File: src/rtl/llr_ram_loader.sv
// llr_ram_loader
//   Accepts one codeword of channel LLRs from a valid/ready stream and writes
//   it to a single-port sync-read RAM at ascending addresses. On request, it
//   streams the stored codeword back out in address order to the decoder core.
//   This block owns every RAM strobe.
//
// Ports
//   clk, rst       clock; asynchronous active-high reset
//   flush          synchronous abort that discards the codeword and returns to IDLE
//   in_valid/in_ready/in_data     input LLR stream (valid/ready handshake)
//   rd_start       one-cycle pulse that starts readout; acted on only when FULL
//   out_valid/out_data/out_last   output LLR stream, no backpressure
//   loaded         a complete codeword is stored and has not been read out
//   word_count     number of beats stored so far (0..CW_LEN)
//   ram_cs, ram_we, ram_address, ram_data_in, ram_data_out   RAM port
module llr_ram_loader #(
  parameter int DATA_WIDTH = 8,
  parameter int ADDR_WIDTH = 8,
  parameter int DEPTH      = 256,
  parameter int CW_LEN     = 256
) (
  input  logic                  clk,
  input  logic                  rst,
  input  logic                  flush,
  input  logic                  in_valid,
  input  logic [DATA_WIDTH-1:0] in_data,
  output logic                  in_ready,
  input  logic                  rd_start,
  output logic                  out_valid,
  output logic [DATA_WIDTH-1:0] out_data,
  output logic                  out_last,
  output logic                  loaded,
  output logic [ADDR_WIDTH:0]   word_count,
  output logic                  ram_cs,
  output logic                  ram_we,
  output logic [ADDR_WIDTH-1:0] ram_address,
  output logic [DATA_WIDTH-1:0] ram_data_in,
  input  logic [DATA_WIDTH-1:0] ram_data_out
);

  // The codeword length can never exceed the RAM, so it is clamped to DEPTH.
  localparam int LEN = (CW_LEN > DEPTH) ? DEPTH : CW_LEN;
  localparam logic [ADDR_WIDTH-1:0] LAST_ADDR = ADDR_WIDTH'(LEN - 1);

  typedef enum logic [2:0] {
    IDLE  = 3'd0,
    LOAD  = 3'd1,
    FULL  = 3'd2,
    READ  = 3'd3,
    DRAIN = 3'd4
  } state_t;

  state_t                state;
  logic [ADDR_WIDTH-1:0] wr_ptr;
  logic [ADDR_WIDTH-1:0] rd_ptr;
  logic                  accept;
  logic                  rd_issue;

  // flush blocks both the write handshake and any read issue in its cycle.
  assign in_ready = ((state == IDLE) || (state == LOAD)) && !flush;
  assign accept   = in_valid && in_ready;
  assign rd_issue = (state == READ) && !flush;

  assign ram_cs      = accept || rd_issue;
  assign ram_we      = accept;
  assign ram_address = (state == READ) ? rd_ptr : wr_ptr;
  assign ram_data_in = in_data;

  // The RAM already registers its output, so the data passes straight through
  // and lines up with the registered out_valid.
  assign out_data = ram_data_out;

  always_ff @(posedge clk or posedge rst) begin
    if (rst) begin
      state      <= IDLE;
      wr_ptr     <= '0;
      rd_ptr     <= '0;
      word_count <= '0;
      loaded     <= 1'b0;
      out_valid  <= 1'b0;
      out_last   <= 1'b0;
    end else if (flush) begin
      state      <= IDLE;
      wr_ptr     <= '0;
      rd_ptr     <= '0;
      word_count <= '0;
      loaded     <= 1'b0;
      out_valid  <= 1'b0;
      out_last   <= 1'b0;
    end else begin
      out_valid <= 1'b0;
      out_last  <= 1'b0;
      unique case (state)
        IDLE, LOAD: begin
          if (accept) begin
            word_count <= word_count + (ADDR_WIDTH + 1)'(1);
            // wr_ptr stays on the last address so that it never wraps.
            if (wr_ptr == LAST_ADDR) begin
              state  <= FULL;
              loaded <= 1'b1;
            end else begin
              wr_ptr <= wr_ptr + ADDR_WIDTH'(1);
              state  <= LOAD;
            end
          end
        end
        FULL: begin
          if (rd_start) begin
            state  <= READ;
            rd_ptr <= '0;
          end
        end
        READ: begin
          out_valid <= 1'b1;
          if (rd_ptr == LAST_ADDR) begin
            out_last <= 1'b1;
            state    <= DRAIN;
          end else begin
            rd_ptr <= rd_ptr + ADDR_WIDTH'(1);
          end
        end
        DRAIN: begin
          // The final word is on out_data during this cycle.
          state      <= IDLE;
          wr_ptr     <= '0;
          rd_ptr     <= '0;
          word_count <= '0;
          loaded     <= 1'b0;
        end
        default: state <= IDLE;
      endcase
    end
  end

endmodule

File: config.mk
export PLATFORM = ihp-sg13g2
export DESIGN_NAME = llr_ram_loader
export DESIGN_NICKNAME = d
export VERILOG_FILES = /design/src/rtl/llr_ram_loader.sv
export SDC_FILE = /design/constraint.sdc
export NUM_CORES = 1
export LEC_CHECK = 0
export ABC_AREA = 1
export BUFFER_PORTS_ARGS = -buffer_cell sg13g2_buf_2
export CAP_MARGIN = 20
export CORE_MARGIN = 25
export CORE_UTILIZATION = 50
export DETAILED_ROUTE_END_ITERATION = 10
export PLACE_DENSITY = 0.79
export SKIP_LAST_GASP = 1
export SYNTH_ARGS = -nofsm -noshare
export SYNTH_HDL_FRONTEND = slang
export SYNTH_SLANG_ARGS = --single-unit
File: constraint.sdc
create_clock -name clk -period 1.3 [get_ports clk]
set_input_delay 0.195 -clock clk [delete_from_list [all_inputs] [get_ports clk]]
set_output_delay 0.195 -clock clk [all_outputs]
set_load 0.005 [all_outputs]
# ---- After elaboration in Yosys (flattened, before gate mapping)
# Index checks and enable logic that the tools add are counted.
# W data, S select, Z words.
dict set report op_classes {
  addsub 3
  mul 0
  div 0
  magnitude_cmp 0
  eq_ne 12
  shift 0
  mux 27
  bitwise 0
  reduce_logical 15
}
# op n
set op_table {}
lappend op_table {{$mux W8} 7}
lappend op_table {{$pmux W8 S3} 1}
lappend op_table {{$mux W9} 2}
lappend op_table {{$pmux W9 S2} 1}
lappend op_table {{$add A8 B1 Y8 const B} 2}
lappend op_table {{$eq A8 B8 Y1 const B} 2}
lappend op_table {{$pmux W8 S2} 1}
lappend op_table {{$ne A3 B3 Y1 const B} 5}
lappend op_table {{$mux W3} 4}
lappend op_table {{$reduce_and A3 Y1} 4}
lappend op_table {{$add A9 B1 Y9 const B} 1}
lappend op_table {{$pmux W3 S3} 1}
lappend op_table {{$mux W1} 8}
lappend op_table {{$eq A3 B2 Y1 const B} 2}
lappend op_table {{$reduce_bool A4 Y1} 1}
lappend op_table {{$eq A3 B1 Y1 const B} 1}
lappend op_table {{$eq A3 B3 Y1 const B} 1}
lappend op_table {{$logic_and A1 B1 Y1} 3}
lappend op_table {{$logic_not A3 Y1} 1}
lappend op_table {{$ne A3 B2 Y1 const B} 1}
lappend op_table {{$reduce_bool A3 Y1} 1}
lappend op_table {{$logic_or A1 B1 Y1} 2}
lappend op_table {{$mux W2} 1}
lappend op_table {{$pmux W1 S2} 1}
lappend op_table {{3 further kinds} 3}
dict set report word_totals {
  regBits 31
  latchBits 0
  ramBits 0
  romBits 0
  output_inout_bits 39
  mem_count 0
}

# ---- Depth between registers and ports, before layout
# Gate-level depths: netlist of run 1.
dict set report depth {
  ltp_word 7
  depth_mapped 11
  depth_no_buf 10
}

# ---- Worst setup path after synthesis of run 1
# Ideal clock, no wire load.
dict set report synth_path {
  kind {register to register}
  startpoint {register rd_ptr[0]}
  endpoint {register rd_ptr[1]}
  setup_time_ps 118
  arrival_ps 909
  slack_ps 273
  stages_incl_launch_ff 9
  synth_period_minus_slack_ps 1027
  cell_sequence {dfrbpq_1 nand3_1 nor2_2 nand3_1 nor2_2 nand3_1 nand2_2 nand2_1 nand2_1}
}
dict set report synth_between {
  elab_chain_len 4
  elab_cells_between_ends 7
  classes_between {add/sub: 1; eq/ne: 2; mux: 3; reduce/logical: 1}
}
# element line_no
set synth_rtl {}
lappend synth_rtl {{start: declaration} 55} ;# logic [ADDR_WIDTH-1:0] rd_ptr;
lappend synth_rtl {{start signal: assignment} 119} ;# rd_ptr <= rd_ptr + ADDR_WIDTH'(1);
lappend synth_rtl {{$add A8 B1 Y8} 119}
lappend synth_rtl {{$mux W8} 115} ;# if (rd_ptr == LAST_ADDR) begin
lappend synth_rtl {{$pmux W8 S3} 93} ;# unique case (state)
lappend synth_rtl {{$mux W8} 82} ;# end else if (flush) begin
# Parallel ways exist; a longest one is shown, timed or not. The select of a mux whose other input is x is not followed.
# A chain may end at the register's enable or synchronous reset.

# ---- Final worst setup path of run 1
dict set report layout_path {
  startpoint {register state[1]}
  endpoint {output ram_address[5]}
}
dict set report layout_between {
  elab_chain_len 2
}
# element line_no
set layout_rtl {}
lappend layout_rtl {{start: declaration} 53} ;# state_t state;
lappend layout_rtl {{start signal: assignment} 75} ;# state <= IDLE;
lappend layout_rtl {{start signal: assignment} 83} ;# state <= IDLE;
lappend layout_rtl {{start signal: assignment} 99} ;# state <= FULL;
lappend layout_rtl {{$eq A3 B2 Y1} 66} ;# assign ram_address = (state == READ) ? rd_ptr : wr_ptr;
lappend layout_rtl {{$mux W8} 66}
lappend layout_rtl {{end: declaration} 36} ;# output logic [ADDR_WIDTH-1:0] ram_address,
# Every way passes these cells.

==> results of run 1 <==
==> cells by family after synthesis <==
group,count (synthesis),synth area share [%]
DFF,31,47.34
buffers and inverters,54,10.63
xor gates and xnor gates,1,0.4525
muxes,1,0.5656
AOI/OAI and AO/OA,18,5.146
and+or+nand+nor,141,35.86
==> where the power goes <==
part           switching [uW]  internal (uW)
clock network             215            255
registers                23.5           1350
logic                    83.6           65.2
total                     322           1670
==> metal layers <==
metal	wire length [um]	up-vias	part of all wire [%]
Metal1	-	884	-
Metal2	3345	683	56
Metal3	2421	28	41
Metal4	149	5	2.5
Metal5	23	-	0.39
==> registers in the layout, indices dropped and copies added (netlist names) <==
register    flops
loaded          1
out_last        1
out_valid       1
rd_ptr          8
state           3
word_count      9
wr_ptr          8
==> Yosys cell counts, drive strengths merged <==
master / instances
dfrbpq: 31
inv: 33
nor2b: 3
nand4: 3
a22oi: 1
a21oi: 11
nor3: 12
xnor2: 1
nand2: 67
o21ai: 6
nor2: 28
mux2: 1
buf: 21
nand2b: 5
nand3: 23
==> placed cells by master (no fill, tap or decap) <==
master	n
nand2_1	65
buf_2	32
inv_1	30
buf_1	28
dfrbpq_1	27
nand3_1	23
nor2_1	21
nor3_1	10
buf_4	10
a21oi_1	9
nor2_2	7
o21ai_1	6
nand2b_1	4
dfrbpq_2	4
inv_2	3
nor2b_1	3
nand4_1	3
nor3_2	2
nand2_2	2
a21oi_2	2
inv_4	1
a22oi_1	1
xnor2_1	1
mux2_1	1
nand2b_2	1
buf_8	1
==> metrics by stage <==
stage / setup slack, ns / cell area [um^2] / total power (uW) / TNS [ns]
floorplan: 0.2732 / 3208 / 1472 / 0
global placement: 0.1234 / 3449 / 1538 / 0
detailed placement: 0.1315 / 3449 / 1539 / 0
CTS: -0.004296 / 3605 / 2013 / -0.008906
global route: -0.06231 / 3758 / 2077 / -0.3732
finish: 0.02707 / 3758 / 1992 / 0
==> worst register-to-register path: stages, from the launching register on <==
cell and delay (ns):
dfrbpq_2 0.20, nand3_1 0.15, buf_1 0.11, buf_1 0.06, buf_1 0.06, buf_1 0.07, buf_1 0.07, buf_1 0.06
buf_1 0.07, buf_1 0.09, nand2_1 0.04, nand3_1 0.08, nand2_1 0.05
==> worst max-delay path by stage <==
stage	startpoint	end	slack, ns	cells past startpoint
2_1_floorplan	rd_ptr[0]$_DFFE_PP0P_	rd_ptr[1]$_DFFE_PP0P_	0.27	8
3_3_place_gp	state[1]$_DFFE_PP0P_	ram_address[2]	0.12	8
3_5_place_dp	rd_ptr[0]$_DFFE_PP0P_	rd_ptr[5]$_DFFE_PP0P_	0.13	8
4_1_cts	state[1]$_DFFE_PP0P_	ram_address[1]	-0.004	8
5_1_grt	state[1]$_DFFE_PP0P_	ram_address[5]	-0.06	7
6_report	state[1]$_DFFE_PP0P_	ram_address[5]	0.03	7
==> cell type report <==
class | instances | area, um^2
clock buffers | 9 | 130.6
inverters | 33 | 190.5
fillers | 336 | 2230
clock inverters | 1 | 5.443
flip-flops and latches | 31 | 1526
multi-input cells | 161 | 1374
repair buffers | 62 | 531.6
==> timing repair <==
action / in CTS / in global routing
endpoints found under the hold margin: 0 / 0
pin swaps: 1 / 3
setup endpoints to repair: 5 / 21
setup buffers: 2 / 13
gates resized for setup: 2 / 15
==> results.cfg, run 1 <==
[worst_setup_path]
r2r-start = rd_ptr[1]$_DFFE_PP0P_
cp_max_fo = 5
critPathLaunchType = flip-flop
rrSetupSlack_ns = 0.08
end_kind = primary output
r2r_cells = 12
r2r-end = rd_ptr[3]$_DFFE_PP0P_
critPathKind = flip-flop to primary output
arrival_ns = 1.08
slowest_stage = dfrbpq_2
worst-endpoint-required_ns = 1.11
crit_buf_inv = 4
crit_chain = inv_2 > nor2_2 > inv_2 > nor2_2 > buf_2 > mux2_1 > buf_2
cp_top_family = buffers and inverters
slowest_delay_ns = 0.20

[global_route]
grt_use_total_pct = 4.860
grt_util_metal4_pct = 0.07937
grt_pass1_vias = 1569
grtUsagemetal3_pct = 7.617
grt_pass1_wl_um = 9403
grt_use_metal2_pct = 12.28
grt_max_degree = 9
antenna_found_initial = 0
busiest_layer = Metal2
grt.overflow.total = 0

[min_path]
min_path_cells = 4
min_from = flush
whs_endpoint = rd_ptr[7]$_DFFE_PP0P_
hold_path.class = primary input to flip-flop

[flow_run]
drv_cap = 0

[drt]
drt_wl_total_um = 5939
drt_pass1_iterations = 4
drt_iter0_markers = 99
post_drt_wl_per_cell_um = 20.00
drc = 0
vias = 1600
final_antenna_net_count = 0
vias_per_cell = 5.387

[synth]
synth_top_area_share_pct = 47.34
synth_area_leaders = dfrbpq_1 47%, nand2_1 15%, nand3_1 6.5%
synth_area_per_cell_um2 = 13.04
synthCells = 246
ys_warn_count = 1
synth_fp_nets = 267
netlist_area_um2 = 3208
ys_seq_area_share_pct = 47.34
synth_cell_type_count = 22
synth-seq-cells = 31
yosys.area.top_type = dfrbpq_1

[die]
rows = 20
taps = 0
die_h_um = 130.1
initial_core_util_pct = 53.58
io_pins = 60
core-area_um2 = 5988
die_w_um = 130.1
dieArea_um2 = 16930

[timing]
layout_min_cycle_time_ns = 1.273
max_clock_freq_ghz = 0.7856
max_slew_margin_pct = 91.15
drv_slew = 0
tightest_slew_ns = 0.2218
setup_viol = 0
fanout_violations = 0
post-route-period-util_pct = 97.92
hold_viol_final = 0
rsz0062_at_grt = yes
fin_skew_ns = 0.002710
hold_ws_ns = 0.2587

[power_and_ir_drop]
power.leakage_uw = 0.1545
peakVddDrop_v = 0.006494
powerDensity_nw_per_um2 = 530.2

[final_layout]
final_core_util_pct = 62.76
final_net_count = 319
layout-drive-gt1-share_pct = 21.89
area_delta_synth_final_pct = 17.14
fin_cells = 297
n_antenna_cell = 0

[placed_design]
place_inst = 272
place_congestion = 0.4805
hpwlAfterDp_um = 4445
port_buffers = 27

[status]
status = finished clean

[clock_tree]
htreeDepth = 3
path_clk_slew_ns = 0.04
clock-sinks = 31
clock_latency_ns = 0.21
clock_path_buffers = 2
ctsRootBufferMaster = buf_4
tritoncts = done
cts_hold_buf = 0
cts_buffers = 9
No activity file was read; power rests on OpenSTA's default activity.
==> run 2, diff against run 1 <==
==> constraint.sdc (replaced) <==
create_clock -name clk -period 1.4 [get_ports clk]
set_input_delay 0 -clock clk [delete_from_list [all_inputs] [get_ports clk]]
set_output_delay 0 -clock clk [all_outputs]
set_load 0.005 [all_outputs]
==> results.cfg, run 2 (synthesis results as in run 1) <==
[status]
status = finished clean

[timing]
hold_ws_ns = 0.000004171
layout_min_cycle_time_ns = 1.248
drv_slew = 0
fin_skew_ns = 0.003726
setup_viol = 0
layout_setup_ws_ns = 0.1519
fanout_violations = 0
max_slew_margin_pct = 90.24
tightest_slew_ns = 0.2448
rsz0062_at_grt = no
tns_ns = 0
post-route-period-util_pct = 89.15
hold_viol_final = 0
max_clock_freq_ghz = 0.8012

[clock_tree]
path_clk_slew_ns = 0.04
ctsRootBufferMaster = buf_4
clock-sinks = 31
clock_latency_ns = 0.22
clock_path_buffers = 2
tritoncts = done
cts_setup_buffers = 0
cts_buffers = 9
htreeDepth = 3
cts_hold_buf = 0

[global_route]
grt.overflow.total = 0
grt_use_total_pct = 4.901
grt_max_degree = 9
grt_pass1_vias = 1566
grt_pass1_wl_um = 9230
antenna_found_initial = 0

[power_and_ir_drop]
peakVddDrop_v = 0.005337
p_int_uw = 1545
power_frac_clock_pct = 24.0
swShare_pct = 16.50
power.leakage_uw = 0.1673
powerDensity_nw_per_um2 = 522.3
power.switching_uw = 305.5
p_seq_share_pct = 69.1
combPwrFrac_pct = 7.0

[placed_design]
place_inst = 266
placed_cell_area_um2 = 3400
hpwlAfterDp_um = 4438
port_buffers = 27
place_congestion = 0.4919
dp_slack_ns = 0.1992

[worst_setup_path]
slowest_delay_ns = 0.20
crit_chain = inv_1 > nand3_1 > nand2_1 > buf_1 > nor2_2 > nand2b_1 > buf_2
slowest_stage = buf_1
critPathKind = flip-flop to primary output
end_kind = primary output
cp_max_fo = 7
arrival_ns = 1.25
critPathLaunchType = flip-flop
worst-endpoint-required_ns = 1.40

[drt]
routed-wl-metal3_um = 2487
drt_pass1_iterations = 4
wl_metal2_um = 3048
drc = 0
drt_wl_total_um = 5716
vias_per_cell = 5.743
post_drt_wl_per_cell_um = 20.71
vias = 1585
final_antenna_net_count = 0
wl_metal4_um = 179
drt_iter0_markers = 77

[final_layout]
final_cell_mix = 65 x nand2_1, 32 x inv_1, 31 x dfrbpq_1
largestRegisters = word_count: 9 flops, rd_ptr: 8 flops, wr_ptr: 8 flops
final_common_cell = nand2_1
area_delta_synth_final_pct = 10.46
largest-register = word_count
fin_cells = 276
layout-drive-gt1-share_pct = 18.12
largest_reg_flops = 9
n_antenna_cell = 0
final_area_um2 = 3544
final_net_count = 298

[die]
io_pins = 60
dieArea_um2 = 16930
initial_core_util_pct = 53.58
taps = 0
core-area_um2 = 5988
die_h_um = 130.1
die_w_um = 130.1
rows = 20

[min_path]
hold_path.class = primary input to primary output

[flow_run]
drv_cap = 0
==> run 2: area by class of cell <==
type,count,area (um^2)
fillers,334,2444
clock inverters,1,5.443
clock buffers,9,130.6
multi-input cells,161,1352
repair buffers,41,350.2
inverters,33,186.9
flip-flops and latches,31,1519
==> run 2: worst max-delay path, delay by kind of cell (launching register included) <==
kind,cells,cell delay (ns)
AND/OR/NAND/NOR,4,0.52
flip-flops,1,0.18
buffers and inverters,3,0.34
==> run 2: path summary, 6_finish.rpt <==
| check | start | endpoint | slack (ns) | cells past startpoint |
|---|---|---|---|---|
| setup / recovery | state[0]$_DFFE_PP0P_ | ram_cs | 0.15 | 7 |
| hold / removal | ram_data_out[5] | out_data[5] | 0.000004 | 0 |
| setup reg to reg | state[0]$_DFFE_PP0P_ | loaded$_DFFE_PP0P_ | 0.19 | 9 |
| hold reg to reg | word_count[1]$_DFFE_PP0P_ | word_count[1]$_DFFE_PP0P_ | 0.30 | 2 |
| max in group asynchronous | rst | wr_ptr[2]$_DFFE_PP0P_ | 0.92 | 4 |
| min in group asynchronous | rst | state[1]$_DFFE_PP0P_ | 0.09 | 2 |
==> run 2: per-layer routing <==
layer / share of wire [%] / up-vias / global-route usage (%)
Metal4: 3.1 / 0 / 0.07937
Metal1: - / 843 / -
Metal2: 53 / 703 / 12.57
Metal5: 0 / - / 0
Metal3: 44 / 39 / 7.535
==> run 2: repair_timing <==
item / in CTS / in global routing
setup endpoints to repair: 0 / 6
endpoints found under the hold margin: 0 / 0
gates resized for setup: 0 / 3
==> run 2: stage by stage <==
step / power, uW / utilization [%]
global route: 1928 / 59.18
CTS: 1870 / 59.06
finish: 1851 / 59.18
floorplan: 1367 / -
detailed placement: 1423 / 56.79
global placement: 1421 / 56.79
==> run 2: power groups by stage <==
stage / combinational, uW / sequential [uW] / clock [uW]
6_report: 129 / 1280 / 444
5_1_grt: 150 / 1280 / 496
4_1_cts: 133 / 1280 / 458
3_5_place_dp: 132 / 1290 / 0
3_3_place_gp: 130 / 1290 / 0
2_1_floorplan: 79.1 / 1290 / 0
==> run 3, diff against run 2 <==
BUFFER_PORTS_ARGS = -buffer_cell sg13g2_buf_4   (was -buffer_cell sg13g2_buf_2)
==> results.cfg, run 3 (synthesis results as in run 1) <==
[drt]
drt_pass1_iterations = 4
final_antenna_net_count = 0
drc = 0
drt_wl_total_um = 5681
vias = 1569
drt_iter0_markers = 79
post_drt_wl_per_cell_um = 20.58
vias_per_cell = 5.685

[placed_design]
port_buffers = 27
hpwlAfterDp_um = 4544
place_congestion = 0.4778
placed_cell_area_um2 = 3551
dp_slack_ns = 0.1619

[clock_tree]
tritoncts = done
clock-sinks = 31
clock_latency_ns = 0.22
htreeDepth = 3
cts_hold_buf = 0
cts_buffers = 9
path_clk_slew_ns = 0.04
clock_path_buffers = 2
ctsRootBufferMaster = buf_4

[global_route]
grt_max_degree = 9
grt.overflow.total = 0
antenna_found_initial = 0
grt_pass1_vias = 1592
grt_use_total_pct = 4.808
grt_pass1_wl_um = 9446

[worst_setup_path]
rrSetupSlack_ns = 0.20
critical_path.endpoint = wr_ptr[5]$_DFFE_PP0P_
worst-endpoint-required_ns = 1.49
critPathKind = flip-flop to flip-flop
r2r-start = wr_ptr[0]$_DFFE_PP0P_
r2r-end = wr_ptr[5]$_DFFE_PP0P_
critPathLaunch = wr_ptr[0]$_DFFE_PP0P_
cp_max_fo = 6
arrival_ns = 1.29
r2r_cells = 8
critPathLaunchType = flip-flop
end_kind = flip-flop

[die]
taps = 0
die_h_um = 130.1
initial_core_util_pct = 53.58
io_pins = 60
die_w_um = 130.1
rows = 20
core-area_um2 = 5988
dieArea_um2 = 16930

[timing]
max_slew_margin_pct = 91.38
tns_ns = 0
setup_viol = 0
rsz0062_at_grt = no
fanout_violations = 0
max_clock_freq_ghz = 0.8333
tightest_slew_ns = 0.2161
fin_skew_ns = 0.006451
layout_setup_ws_ns = 0.2000
hold_viol_final = 0
layout_min_cycle_time_ns = 1.200
post-route-period-util_pct = 85.71
drv_slew = 0

[power_and_ir_drop]
p_int_uw = 1568
power.switching_uw = 305.7
power_frac_clock_pct = 23.8
p_seq_share_pct = 68.3
peakVddDrop_v = 0.004205
combPwrFrac_pct = 8.0
powerDensity_nw_per_um2 = 506.6
swShare_pct = 16.32
report.power.total_uw = 1873
power.leakage_uw = 0.1584

[flow_run]
drv_cap = 0

[final_layout]
largest-register = word_count
final_area_um2 = 3698
largest_reg_flops = 9
final_common_cell = nand2_1
n_antenna_cell = 0
final_net_count = 298
area_delta_synth_final_pct = 15.27
largestRegisters = word_count: 9 flops, rd_ptr: 8 flops, wr_ptr: 8 flops
final_cell_mix = 64 x nand2_1, 36 x buf_4, 32 x inv_1
final_core_util_pct = 61.76
layout-drive-gt1-share_pct = 19.20

[status]
status = finished clean

[min_path]
hold_path.class = primary input to primary output
==> run 3: cell count changes in the layout (fill, tap and decap cells not counted) <==
cell | previous run | this run
buf_4 | 9 | 36
buf_2 | 29 | 4
buf_1 | 12 | 10
nand2_1 | 65 | 64
nand2_2 | 2 | 3
==> run 3: power groups by stage <==
stage | clock, uW | sequential (uW) | combinational [uW]
3_5_place_dp | 0 | 1290 | 154
2_1_floorplan | 0 | 1290 | 79.1
6_report | 445 | 1280 | 149
4_1_cts | 461 | 1280 | 154
5_1_grt | 497 | 1280 | 170
3_3_place_gp | 0 | 1290 | 152
==> run 3: per-layer routing <==
metal / track usage, % / up-vias / wire (um)
Metal3: 8.170 / 40 / 2502
Metal1: - / 846 / -
Metal5: 0 / - / 0
Metal4: 0.07937 / 0 / 190
Metal2: 11.32 / 683 / 2987
==> run 3: worst max-delay path, stage by stage (launching register included) <==
cell	delay (ns)
dfrbpq_1	0.22
nand2_1	0.10
nor3_2	0.12
nand3_1	0.13
nor2b_1	0.08
nand3_1	0.14
buf_1	0.16
nand3_1	0.06
nand2_1	0.06
==> run 3: worst min-delay path by stage <==
stage                         start          end  slack [ns]  cells after the start
floorplan           ram_data_out[0]  out_data[0]        0.05                      1
global placement    ram_data_out[0]  out_data[0]     0.00002                      0
detailed placement  ram_data_out[0]  out_data[0]     0.00002                      0
CTS                 ram_data_out[0]  out_data[0]     0.00002                      0
global route        ram_data_out[6]  out_data[6]     0.00004                      0
finish              ram_data_out[5]  out_data[5]    0.000004                      0
==> run 3: timing repair <==
action | in CTS | in global routing
setup endpoints to repair | 0 | 6
endpoints found under the hold margin | 0 | 0
setup buffers | 0 | 0
gates resized for setup | 0 | 4
==> run 3: layout make-up <==
type	count	area [um^2]
clock buffer	9	130.6
clock inverter	1	5.443
fill	341	2290
inverter	33	186.9
multi-input combinational	161	1355
sequential	31	1519
timing repair buffer	41	500.8
==> run 3: through the flow <==
step	instances	hold WS, ns
2_1_floorplan	246	0.05346
3_3_place_gp	266	0.00002019
3_5_place_dp	266	0.00002019
4_1_cts	276	0.00002019
5_1_grt	276	0.00003673
6_report	276	0.000004171
